--- src/rtl/stream_rr_arb.sv ---
// Round-robin burst arbiter: merges NUM_REQ forward token streams into one
// downstream buffer, holding each grant for up to BURST_LEN beats.
package pkg_en;
    typedef struct packed {
        logic        v;
        logic [15:0] d;
    } FTk_t;

    typedef struct packed {
        logic n;
        logic t;
        logic v;
        logic c;
    } BTk_t;
endpackage

module stream_rr_arb #(
    parameter int  NUM_REQ   = 4,
    parameter int  BURST_LEN = 8,
    parameter type TYPE_FWRD = pkg_en::FTk_t
) (
    input  logic                clock,
    input  logic                reset,
    input  TYPE_FWRD            I_FTk [NUM_REQ],
    output pkg_en::BTk_t        O_BTk [NUM_REQ],
    output TYPE_FWRD            O_FTk,
    input  pkg_en::BTk_t        I_BTk,
    output logic [NUM_REQ-1:0]  O_Grant,
    output logic                O_Busy
);
    localparam int PW = (NUM_REQ > 1) ? $clog2(NUM_REQ) : 1;
    localparam int CW = $clog2(BURST_LEN) + 1;

    typedef enum logic [1:0] {IDLE, BUSY, STALL, RELEASE} state_t;

    state_t              state_reg, state_next;
    logic [NUM_REQ-1:0]  grant_reg, grant_next;
    logic [PW-1:0]       ptr_reg, ptr_next;
    logic [CW-1:0]       cnt_reg, cnt_next;
    logic [1:0]          nack_hist_reg, nack_hist_next;

    logic [NUM_REQ-1:0]  req_valid;
    logic [PW-1:0]       rr_idx;
    logic                rr_found;
    logic [PW-1:0]       grant_idx;
    logic                gnt_valid;
    logic                transfer;
    logic                holding;

    generate
        for (genvar gi = 0; gi < NUM_REQ; gi++) begin : g_valid
            assign req_valid[gi] = I_FTk[gi].v;
        end
    endgenerate

    // Search starts just after the last owner so every requester gets a turn.
    always_comb begin
        int cand;
        rr_found = 1'b0;
        rr_idx   = '0;
        cand     = 0;
        for (int k = 1; k <= NUM_REQ; k++) begin
            cand = int'(ptr_reg) + k;
            if (cand >= NUM_REQ) cand = cand - NUM_REQ;
            if (!rr_found && req_valid[PW'(cand)]) begin
                rr_found = 1'b1;
                rr_idx   = PW'(cand);
            end
        end
    end

    always_comb begin
        grant_idx = '0;
        for (int i = 0; i < NUM_REQ; i++) begin
            if (grant_reg[i]) grant_idx = PW'(i);
        end
    end

    assign gnt_valid = |(grant_reg & req_valid);
    assign transfer  = (state_reg == BUSY) && gnt_valid && !I_BTk.n;
    assign holding   = (state_reg == BUSY) || (state_reg == STALL);

    always_comb begin
        state_next     = state_reg;
        grant_next     = grant_reg;
        ptr_next       = ptr_reg;
        cnt_next       = cnt_reg;
        nack_hist_next = nack_hist_reg;
        case (state_reg)
            IDLE: begin
                if (rr_found) begin
                    grant_next         = '0;
                    grant_next[rr_idx] = 1'b1;
                    cnt_next           = '0;
                    state_next         = BUSY;
                end
            end
            BUSY: begin
                if (I_BTk.n) begin
                    // Stall entry counts as a Nack already seen.
                    nack_hist_next = 2'b11;
                    state_next     = STALL;
                end else if (gnt_valid) begin
                    cnt_next = cnt_reg + CW'(1);
                    if (cnt_reg == CW'(BURST_LEN - 1)) state_next = RELEASE;
                end else begin
                    state_next = RELEASE;
                end
            end
            STALL: begin
                nack_hist_next = {nack_hist_reg[0], I_BTk.n};
                if (!I_BTk.n && !nack_hist_reg[0]) state_next = BUSY;
            end
            RELEASE: begin
                ptr_next   = grant_idx;
                grant_next = '0;
                cnt_next   = '0;
                state_next = IDLE;
            end
            default: state_next = IDLE;
        endcase
    end

    always_ff @(posedge clock or negedge reset) begin
        if (!reset) begin
            state_reg     <= IDLE;
            grant_reg     <= '0;
            ptr_reg       <= PW'(NUM_REQ - 1);
            cnt_reg       <= '0;
            nack_hist_reg <= '0;
        end else begin
            state_reg     <= state_next;
            grant_reg     <= grant_next;
            ptr_reg       <= ptr_next;
            cnt_reg       <= cnt_next;
            nack_hist_reg <= nack_hist_next;
        end
    end

    assign O_FTk   = transfer ? I_FTk[grant_idx] : '0;
    assign O_Grant = grant_reg;
    assign O_Busy  = holding;

    always_comb begin
        for (int i = 0; i < NUM_REQ; i++) begin
            O_BTk[i]   = '0;
            O_BTk[i].n = 1'b1;
            if (holding && grant_reg[i]) begin
                O_BTk[i].n = I_BTk.n | (state_reg == STALL);
                O_BTk[i].t = I_BTk.t;
                O_BTk[i].v = I_BTk.v;
                O_BTk[i].c = I_BTk.c;
            end
        end
    end
endmodule
--- config.mk ---
export PLATFORM = ihp-sg13g2
export DESIGN_NAME = stream_rr_arb
export DESIGN_NICKNAME = d
export VERILOG_FILES = /design/src/rtl/stream_rr_arb.sv
export SDC_FILE = /design/constraint.sdc
export NUM_CORES = 1
export LEC_CHECK = 0
export BUFFER_PORTS_ARGS = -buffer_cell sg13g2_buf_2
export CELL_PAD_IN_SITES_DETAIL_PLACEMENT = 0
export CELL_PAD_IN_SITES_GLOBAL_PLACEMENT = 2
export CORE_MARGIN = 20
export CORE_UTILIZATION = 26
export DETAILED_ROUTE_END_ITERATION = 10
export GPL_ROUTABILITY_DRIVEN = 0
export PLACE_DENSITY_LB_ADDON = 0.1
export REMOVE_ABC_BUFFERS = 1
export SETUP_SLACK_MARGIN = 0.2
export SLEW_MARGIN = 25
export SYNTH_ARGS = -nofsm -noshare
export SYNTH_HDL_FRONTEND = slang
export SYNTH_SLANG_ARGS = --single-unit
--- constraint.sdc ---
create_clock -name clock -period 1.3 [get_ports clock]
set_input_delay 0.195 -clock clock [delete_from_list [all_inputs] [get_ports clock]]
set_output_delay 0.195 -clock clock [all_outputs]
set_load 0.005 [all_outputs]
==> summary.md, run 1 <==
| Metric | Value |
|---|---|
| Status | `complete, no violations` |
| Vias per cell | `5.35` |
| Metal4 WL | `117 µm` |
| Ports | `approximately 110` |
| Total gr overflow | `0` |
| RSZ-0062 raised after global routing | `true` |
| Post-DRT Antenna Nets | `0` |
| Share of cells above drive strength 1 | `42.5%` |
| Final setup vio count | `0` |
| CTS clk-pin slew, worst paths | `~50 ps` |
| CP Class | `register to output port` |
| Critical path data arrival time | `1060 ps` |
| Number of clock sinks | `13` |
| Post-synthesis sequential area ratio | `21.2%` |
| Metal2 wire length | `5330 µm` |
| Final Core Density | `between 30% and 40%` |
| Hold Crit Class | `input pin to async pin` |
| Yosys reg bits | `13` |
| Crit Path Max Fanout | `5` |
| CTS tree | `built` |
| WL/cell | `26.4 µm` |
| Global Route Metal4 Usage | `0%` |
| Reg-to-Reg End | `cnt_reg[2]` |
| Clock buffer depth | `2` |
| Largest net degree at the start of global routing | `9` |
| Synth Area per Inst | `13.0 µm²` |
| Max Slew Vio Count | `0` |
| Die Height | `148 µm` |
| Detailed Place HPWL | `approximately 8400 µm` |
| Worst setup endpoint | `O_FTk[12]` |
| Worst setup SP type | `register` |
| CTS Buf Count | `3` |
| DRC | `0` |
| Clock Tree Root | `buf_4` |
| Final Critical Period | `1260 ps` |
| Maxcap violations | `0` |
| H-tree levels | `1` |
| Synthesized area | `3010 µm²` |
| Tap cells | `0` |
| Slew Limit Headroom | `87.9%` |
| Max Clk Rate | `794 MHz` |
| Final Skew | `5.28 ps` |
| Busiest grt layer | `Metal2` |
| PortBufs | `111` |
| Site row count | `27` |
| Initial Utilization | `27.5%` |
| XOR/XNOR Fraction of Synth Area | `0%` |
| Cells after Synth | `232` |
| Drt total wl | `9810 µm` |
| Simple-gate share of the synthesized area | `33.0%` |
| Metal3 wire length | `between 4000 and 5000 µm` |
| Area Growth Syn to Fin | `39.9%` |
| GR Layer Usage Metal2 | `14.6%` |
| Cell area power density | `roughly 700 nW/µm²` |
| Worst r2r path cells | `6` |
| Nets | `447` |
| Worst skew pair latency | `180 ps` |
| Die area | `21,800 µm²` |
| Initial antenna violation count | `0` |
| Setup TNS | `0 ps` |
| Leak | `around 440 nW` |
| Critical path endpoint category | `output port` |
| Via count of the routed design | `1,989` |
| Final Cycle Share | `a little over nine tenths` |
| Die Width | `148 µm` |
| Max-fanout violation count | `0` |
| Multiplexer share of the synthesized area | `between 10% and 20%` |
| Pre-antenna DRT Iters | `4` |
| First-pass GRT wire length | `~14,000 µm` |
| CP required | `1110 ps` |
| Count of cell types in the netlist | `31` |
| Worst-Margin Slew | `304 ps` |
| Compound-gate portion of the synthesized area | `23.2%` |
| Core Area | `approximately 11,000 µm²` |
| R2R Setup Slk | `300 ps` |
| Synth Warn # | `1` |
| Number of global-route vias before repair | `2,062` |
| Tot GR Track Use | `under 10%` |
| Most common cell after layout, fill and taps aside | `buf_2` |
| Max VDD drop | `0.0113 V` |
| Final hold violation count | `0` |
| Critical R2R Launch | `O_Grant[1]` |
| Crit path from | `O_Grant[1]` |
| Commonest cells after routing, fill and taps aside | `buf_2 (120), o21ai_1 (51), buf_1 (26), nand2_1 (22), nand2b_1 (21)` |
| Largest family of logic cells by synthesized area | `simple AND/OR/NAND/NOR gates` |
| Iter 0 DRT Violations | `77` |
| Antenna cells | `0` |
| Metal3 Use GR | `9.21%` |
-- cell usage after synthesis (all sizes together) --
library cell / number / area (µm²)
nor2b: 20 / 221
or4: 1 / 14.5
dfrbpq: 13 / 637
mux2: 18 / 327
nand3b: 3 / 38.1
a21oi: 8 / 78.0
nand3: 2 / 18.1
nor2: 5 / 39.9
nor4: 3 / 32.7
or2: 2 / 20.0
o21ai: 51 / 463
and3: 1 / 12.7
a22oi: 6 / 65.1
and4: 1 / 14.5
a221oi: 1 / 14.5
inv: 6 / 32.7
nor3: 4 / 36.3
and2: 18 / 165
nand2b: 23 / 220
a21o: 6 / 76.2
buf: 18 / 323
nand2: 22 / 160
-- cell type report --
| cell class | instances | area (µm²) |
|---|---|---|
| repair buffers | 154 | 1450 |
| inverters | 6 | 32.7 |
| fillers | 756 | 6720 |
| multi-input cells | 195 | 2040 |
| clock inverters | 1 | 5.44 |
| flip-flops and latches | 13 | 642 |
| clock buffers | 3 | 43.5 |
-- worst max-delay path, stage by stage (launching register included) --
cell and delay [ps]:
dfrbpq_2 250, buf_2 140, mux2_1 180, o21ai_1 90, o21ai_1 70, nor2b_2 90, buf_2 80
-- report_power, final --
| part | switching [mW] | internal, mW |
|---|---|---|
| sequential | 0.0966 | 0.751 |
| combinational | 0.847 | 1.03 |
| clock | 0.0851 | 0.0875 |
| total | 1.03 | 1.87 |
-- timing repair --
item                                    in CTS  in global routing
setup buffers                                6                  3
pin swaps                                    9                  3
endpoints found under the setup margin      31                 31
cloned                                       0                  0
gates resized for setup                     27                  7
hold buffers                                 0                  0
-- per-layer routing --
| layer | part of all wire (%) | vias to the layer above |
|---|---|---|
| Metal1 | - | 1087 |
| Metal3 | 44 | 25 |
| Metal5 | 0 | - |
| Metal2 | 54 | 877 |
| Metal4 | 1.2 | 0 |
-- stage by stage --
step	cells	setup slack (ps)	area, µm²	power, mW	hold slack (ps)
2_1_floorplan	214	-205	2690	1.94	289
3_3_place_gp	359	81.8	3950	2.57	312
3_5_place_dp	359	104	3950	2.55	311
4_1_cts	369	18.6	4130	2.86	263
5_1_grt	372	-50.1	4210	3.11	272
6_report	372	40.1	4210	2.90	265
-- cells by family (layout without fill, tap and decap cells) --
| logic type | Yosys count | in the layout |
|---|---|---|
| buffers and inverters | 24 | 164 |
| muxes | 18 | 18 |
| DFF | 13 | 13 |
| and+or+nand+nor | 105 | 105 |
| AOI/OAI and AO/OA | 72 | 72 |
-- how the worst min path moves through the flow --
stage / cells past startpoint / slack [ps] / end
after CTS: 1 / 260 / cnt_reg[1]
after detailed placement: 2 / 310 / nack_hist_reg[0]
after global routing: 1 / 270 / nack_hist_reg[0]
after global placement: 2 / 310 / nack_hist_reg[0]
final: 1 / 270 / cnt_reg[1]
after floorplan: 0 / 290 / O_Grant[0]
Power figures use the tool's default switching activity.
==> inputs of run 2 (changes only) <==
- CELL_PAD_IN_SITES_DETAIL_PLACEMENT: 0 -> 1
- CORE_MARGIN: 20 -> 24
==> summary.md, run 2 (same netlist as run 1, synthesis figures left out) <==
| Metric | Value |
|---|---|
| RSZ-0062 raised after global routing | `true` |
| Clock Tree Root | `buf_4` |
| Post-route cell area | `4610 µm²` |
| Int Power | `2.09 mW` |
| Number of clock sinks | `13` |
| Status | `finished, violations left` |
| CTS clk-pin slew, worst paths | `50 ps` |
| WL/cell | `29.6 µm` |
| Critical R2R Launch | `O_Grant[1]` |
| Crit Path Max Fanout | `5` |
| Vias per cell | `5.40` |
| Post-Place Setup Slack | `29.9 ps` |
| Area Growth Syn to Fin | `53.3%` |
| Non-filler instance count after layout | `388` |
| Nets | `463` |
| Final hold violation count | `0` |
| Switching Power | `1.17 mW` |
| Max-fanout violation count | `0` |
| Max Slew Vio Count | `0` |
| Via count of the routed design | `about 2,100` |
| CTS Buf Count | `3` |
| Failing checks | `negative setup slack` |
| CP required | `between 1000 and 1500 ps` |
| Final setup vio count | `18` |
| Final Critical Period | `1350 ps` |
| Worst-Margin Slew | `320 ps` |
| Flop pwr share | `25.9%` |
| Site row count | `27` |
| Post-DRT Antenna Nets | `0` |
| Tap cells | `0` |
| Metal4 WL | `44 µm` |
| CP Class | `register to output port` |
| Critical path data arrival time | `1160 ps` |
| Setup TNS | `-553 ps` |
| Cells after DPL | `358` |
| Hold Crit Class | `input pin to async pin` |
| Tot GR Track Use | `6.11%` |
| Antenna cells | `0` |
| Core Area | `11,000 µm²` |
| Die Height | `156 µm` |
| Number of global-route vias before repair | `~2,300` |
| Maxcap violations | `0` |
| Drt total wl | `between 10,000 and 15,000 µm` |
| Worst r2r path cells | `11` |
| Total gr overflow | `0` |
| Power, Total | `3.26 mW` |
| Detailed Place HPWL | `9270 µm` |
| Reg-to-Reg End | `cnt_reg[2]` |
| Slew Limit Headroom | `between 80% and 90%` |
| Metal2 wire length | `5900 µm` |
| Switching share of power | `35.9%` |
| Worst setup SP type | `register` |
| Clock buffer depth | `2` |
| # hold bufs at CTS | `0` |
| H-tree levels | `1` |
| Cell area power density | `a little over 700 nW/µm²` |
| Max VDD drop | `0.00575 V` |
| Pre-antenna DRT Iters | `4` |
| DRC | `0` |
| Share of cells above drive strength 1 | `47.4%` |
| Clock share of power | `5.7%` |
| Commonest cells after routing, fill and taps aside | `buf_2 (123), o21ai_1 (51), buf_1 (26), nand2b_1 (21)` |
| Die area | `~24,000 µm²` |
| Most common cell after layout, fill and taps aside | `buf_2` |
| R2R Setup Slk | `-20 ps` |
| Initial antenna violation count | `0` |
| Critical path endpoint category | `output port` |
| Fillers | `roughly 840` |
| Final Skew | `2.59 ps` |
| Die Width | `approximately 160 µm` |
| Leak | `393 nW` |
| Initial Utilization | `27.4%` |
| Final Cycle Share | `104%` |
| PortBufs | `111` |
| Metal3 wire length | `roughly 5500 µm` |
| Max Clk Rate | `740 MHz` |
| Post-Place Cell Area | `around 4000 µm²` |
| Final worst slack | `-51.5 ps` |
| Worst skew pair latency | `180 ps` |
| Crit path from | `O_Grant[1]` |
| Combinational fraction of design power | `68.4%` |
| First-pass GRT wire length | `16,400 µm` |
| Iter 0 DRT Violations | `~110` |
| Largest net degree at the start of global routing | `9` |
| CTS tree | `built` |
| Ports | `112` |
-- run 2: cell count changes in the layout (fill, tap and decap cells not counted), sizes merged --
cell  before  now
buf      157  173
-- run 2: worst max-delay path by stage --
stage | to | slack (ps) | cells after the start
floorplan | O_FTk[16] | -200 | 4
global placement | O_FTk[6] | 80 | 6
detailed placement | O_FTk[6] | 30 | 6
CTS | O_FTk[3] | 40 | 6
global route | O_FTk[16] | -120 | 8
finish | O_FTk[0] | -50 | 8
-- run 2: critical path: stages (launching register included) --
cell	delay (ps)
dfrbpq_2	220
a22oi_1	110
buf_1	100
and2_2	90
nand2b_2	140
buf_8	110
buf_16	70
nor2b_1	60
buf_2	90
-- run 2: power by group through the flow --
stage	Sequential (mW)	Clock [mW]	Combinational (mW)
after floorplan	0.965	0	0.971
after global placement	0.855	0	1.71
after detailed placement	0.853	0	1.70
after CTS	0.845	0.187	1.92
after global routing	0.857	0.208	2.43
final	0.845	0.185	2.23
-- run 2: timing repair --
item | in CTS | in global routing
endpoints found under the hold margin | 0 | 0
resized for setup | 33 | 36
pin swaps | 9 | 8
endpoints found under the setup margin | 34 | 36
setup buffers | 17 | 9
-- run 2: metrics by stage --
| step | utilization, % | hold WS, ps |
|---|---|---|
| floorplan | - | 289 |
| global placement | 36.0 | 313 |
| CTS | 39.0 | 247 |
| detailed placement | 36.0 | 307 |
| finish | 42.0 | 247 |
| global route | 42.0 | 243 |
-- run 2: cell type report --
class                      instances  area, µm²  share of cell area [%]
multi-input combinational        195       2080                    45.1
clock inverter                     1       5.44                   0.118
inverter                           6       32.7                   0.708
timing repair buffer             170       1810                    39.2
clock buffer                       3       43.5                   0.945
sequential                        13        644                    14.0
-- run 2: metal layers --
layer	share of wire (%)	up-vias	GRT usage, %
Metal1	-	1122	-
Metal2	51	958	14.2
Metal3	48	14	10.6
Metal4	0.38	0	0
Metal5	0	-	0
==> inputs of run 3 (changes only) <==
- TNS_END_PERCENT: unset -> 5
==> summary.md, run 3 (same netlist as run 1, synthesis figures left out) <==
| Metric | Value |
|---|---|
| Worst skew pair latency | `180 ps` |
| Worst-Margin Slew | `274 ps` |
| Critical path endpoint category | `output port` |
| Max Slew Vio Count | `0` |
| Status | `finished, violations left` |
| # hold bufs at CTS | `0` |
| Nets | `between 400 and 500` |
| Non-filler instance count after layout | `379` |
| Detailed Place HPWL | `a little over 9000 µm` |
| Crit Path Max Fanout | `5` |
| Final worst slack | `-11.0 ps` |
| Post-route cell area | `4290 µm²` |
| Failing checks | `negative setup slack` |
| Max Clk Rate | `763 MHz` |
| Total gr overflow | `0` |
| Site row count | `27` |
| Drt total wl | `11,000 µm` |
| Max VDD drop | `0.00672 V` |
| WL/cell | `29.0 µm` |
| First-pass GRT wire length | `between 15,000 and 20,000 µm` |
| Fin Hold WS | `247 ps` |
| Tap cells | `0` |
| Post-Place Cell Area | `3950 µm²` |
| Number of global-route vias before repair | `2,255` |
| CP required | `approximately 1100 ps` |
| Ports | `112` |
| Core Area | `11,000 µm²` |
| Cell area power density | `approximately 690 nW/µm²` |
| Reg-to-Reg End | `cnt_reg[2]` |
| CTS tree | `built` |
| Critical path data arrival time | `1120 ps` |
| Clock buffer depth | `2` |
| Hold Crit Class | `input pin to async pin` |
| Die Height | `156 µm` |
| Slew Limit Headroom | `89.1%` |
| Die Width | `156 µm` |
| RSZ-0062 raised after global routing | `true` |
| Clock Tree Root | `buf_4` |
| CTS clk-pin slew, worst paths | `50 ps` |
| Number of clock sinks | `13` |
| Final Cycle Share | `101%` |
| Final setup vio count | `15` |
| Final hold violation count | `0` |
| Post-DRT Antenna Nets | `0` |
| Maxcap violations | `0` |
| Critical R2R Launch | `O_Grant[1]` |
| Largest net degree at the start of global routing | `9` |
| Initial Utilization | `27.4%` |
| Area Growth Syn to Fin | `42.5%` |
| Tot GR Track Use | `approximately 6.0%` |
| Iter 0 DRT Violations | `117` |
| Vias per cell | `5.40` |
| Pre-antenna DRT Iters | `4` |
| Max-fanout violation count | `0` |
| Cells after DPL | `about 360` |
| CTS Buf Count | `3` |
| H-tree levels | `1` |
| Final Critical Period | `~1300 ps` |
| Worst setup SP type | `register` |
| Final Skew | `1.77 ps` |
| Via count of the routed design | `just over 2,000` |
| Commonest cells after routing, fill and taps aside | `buf_2 (126), o21ai_1 (51), buf_1 (23), nand2_1 (22), nand2b_1 (21)` |
| Initial antenna violation count | `0` |
| Leak | `405 nW` |
| Worst r2r path cells | `11` |
| Share of cells above drive strength 1 | `44.6%` |
| Most common cell after layout, fill and taps aside | `buf_2` |
| PortBufs | `~110` |
| CP Class | `register to output port` |
| R2R Setup Slk | `0 ps` |
| Die area | `24,200 µm²` |
| DRC | `0` |
| Antenna cells | `0` |
| Final Core Density | `39.1%` |
## run 3: area by class of cell
cell class	count	area (µm²)
clock buffers	3	43.5
clock inverters	1	5.44
fillers	866	6690
inverters	6	32.7
multi-input cells	195	2040
flip-flops and latches	13	644
repair buffers	161	1520
## run 3: power by group
group	internal (mW)	switching [mW]
logic	1.03	0.878
clock network	0.0877	0.0931
registers	0.752	0.0996
total	1.87	1.07
## run 3: routing by layer
layer   part of all wire (%)  global-route usage [%]  routed length (µm)  vias up
Metal1                     -                       -                   -     1103
Metal5                     0                       0                   0        -
Metal2                    50                    14.1                5510      933
Metal3                    49                    10.5                5410        9
Metal4                  0.64                       0                  70        0
## run 3: per-stage QoR
step                setup slack (ps)  TNS (ps)  total power [mW]
finish                         -11.0     -69.0              2.94
global route                   -96.4     -1680              3.17
CTS                             40.9         0              2.89
detailed placement              29.9         0              2.56
global placement                78.7         0              2.57
floorplan                       -205     -3070              1.94
## run 3: how the worst max path moves through the flow
stage                from         to  slack, ps  depth (start not counted)
5_1_grt        O_Grant[1]  O_FTk[10]       -100                          8
4_1_cts        O_Grant[1]   O_FTk[3]         40                          6
6_report       O_Grant[1]   O_FTk[1]        -10                          8
2_1_floorplan  O_Grant[2]  O_FTk[16]       -200                          4
3_5_place_dp   O_Grant[1]   O_FTk[6]         30                          6
3_3_place_gp   O_Grant[1]   O_FTk[6]         80                          6
## run 3: worst max-delay path, stage by stage, from the launching register on
cell and delay [ps]:
dfrbpq_2 220, a22oi_1 100, buf_1 90, and2_2 90, nand2b_2 110, buf_4 90
buf_8 80, nor2b_1 60, buf_2 100
## run 3: timing repair
item                                    4_1_cts  5_1_grt
gates resized for setup                      27       13
pin swaps                                     2       12
setup buffers                                13        4
gates cloned                                  0        0
endpoints found under the setup margin       34       37
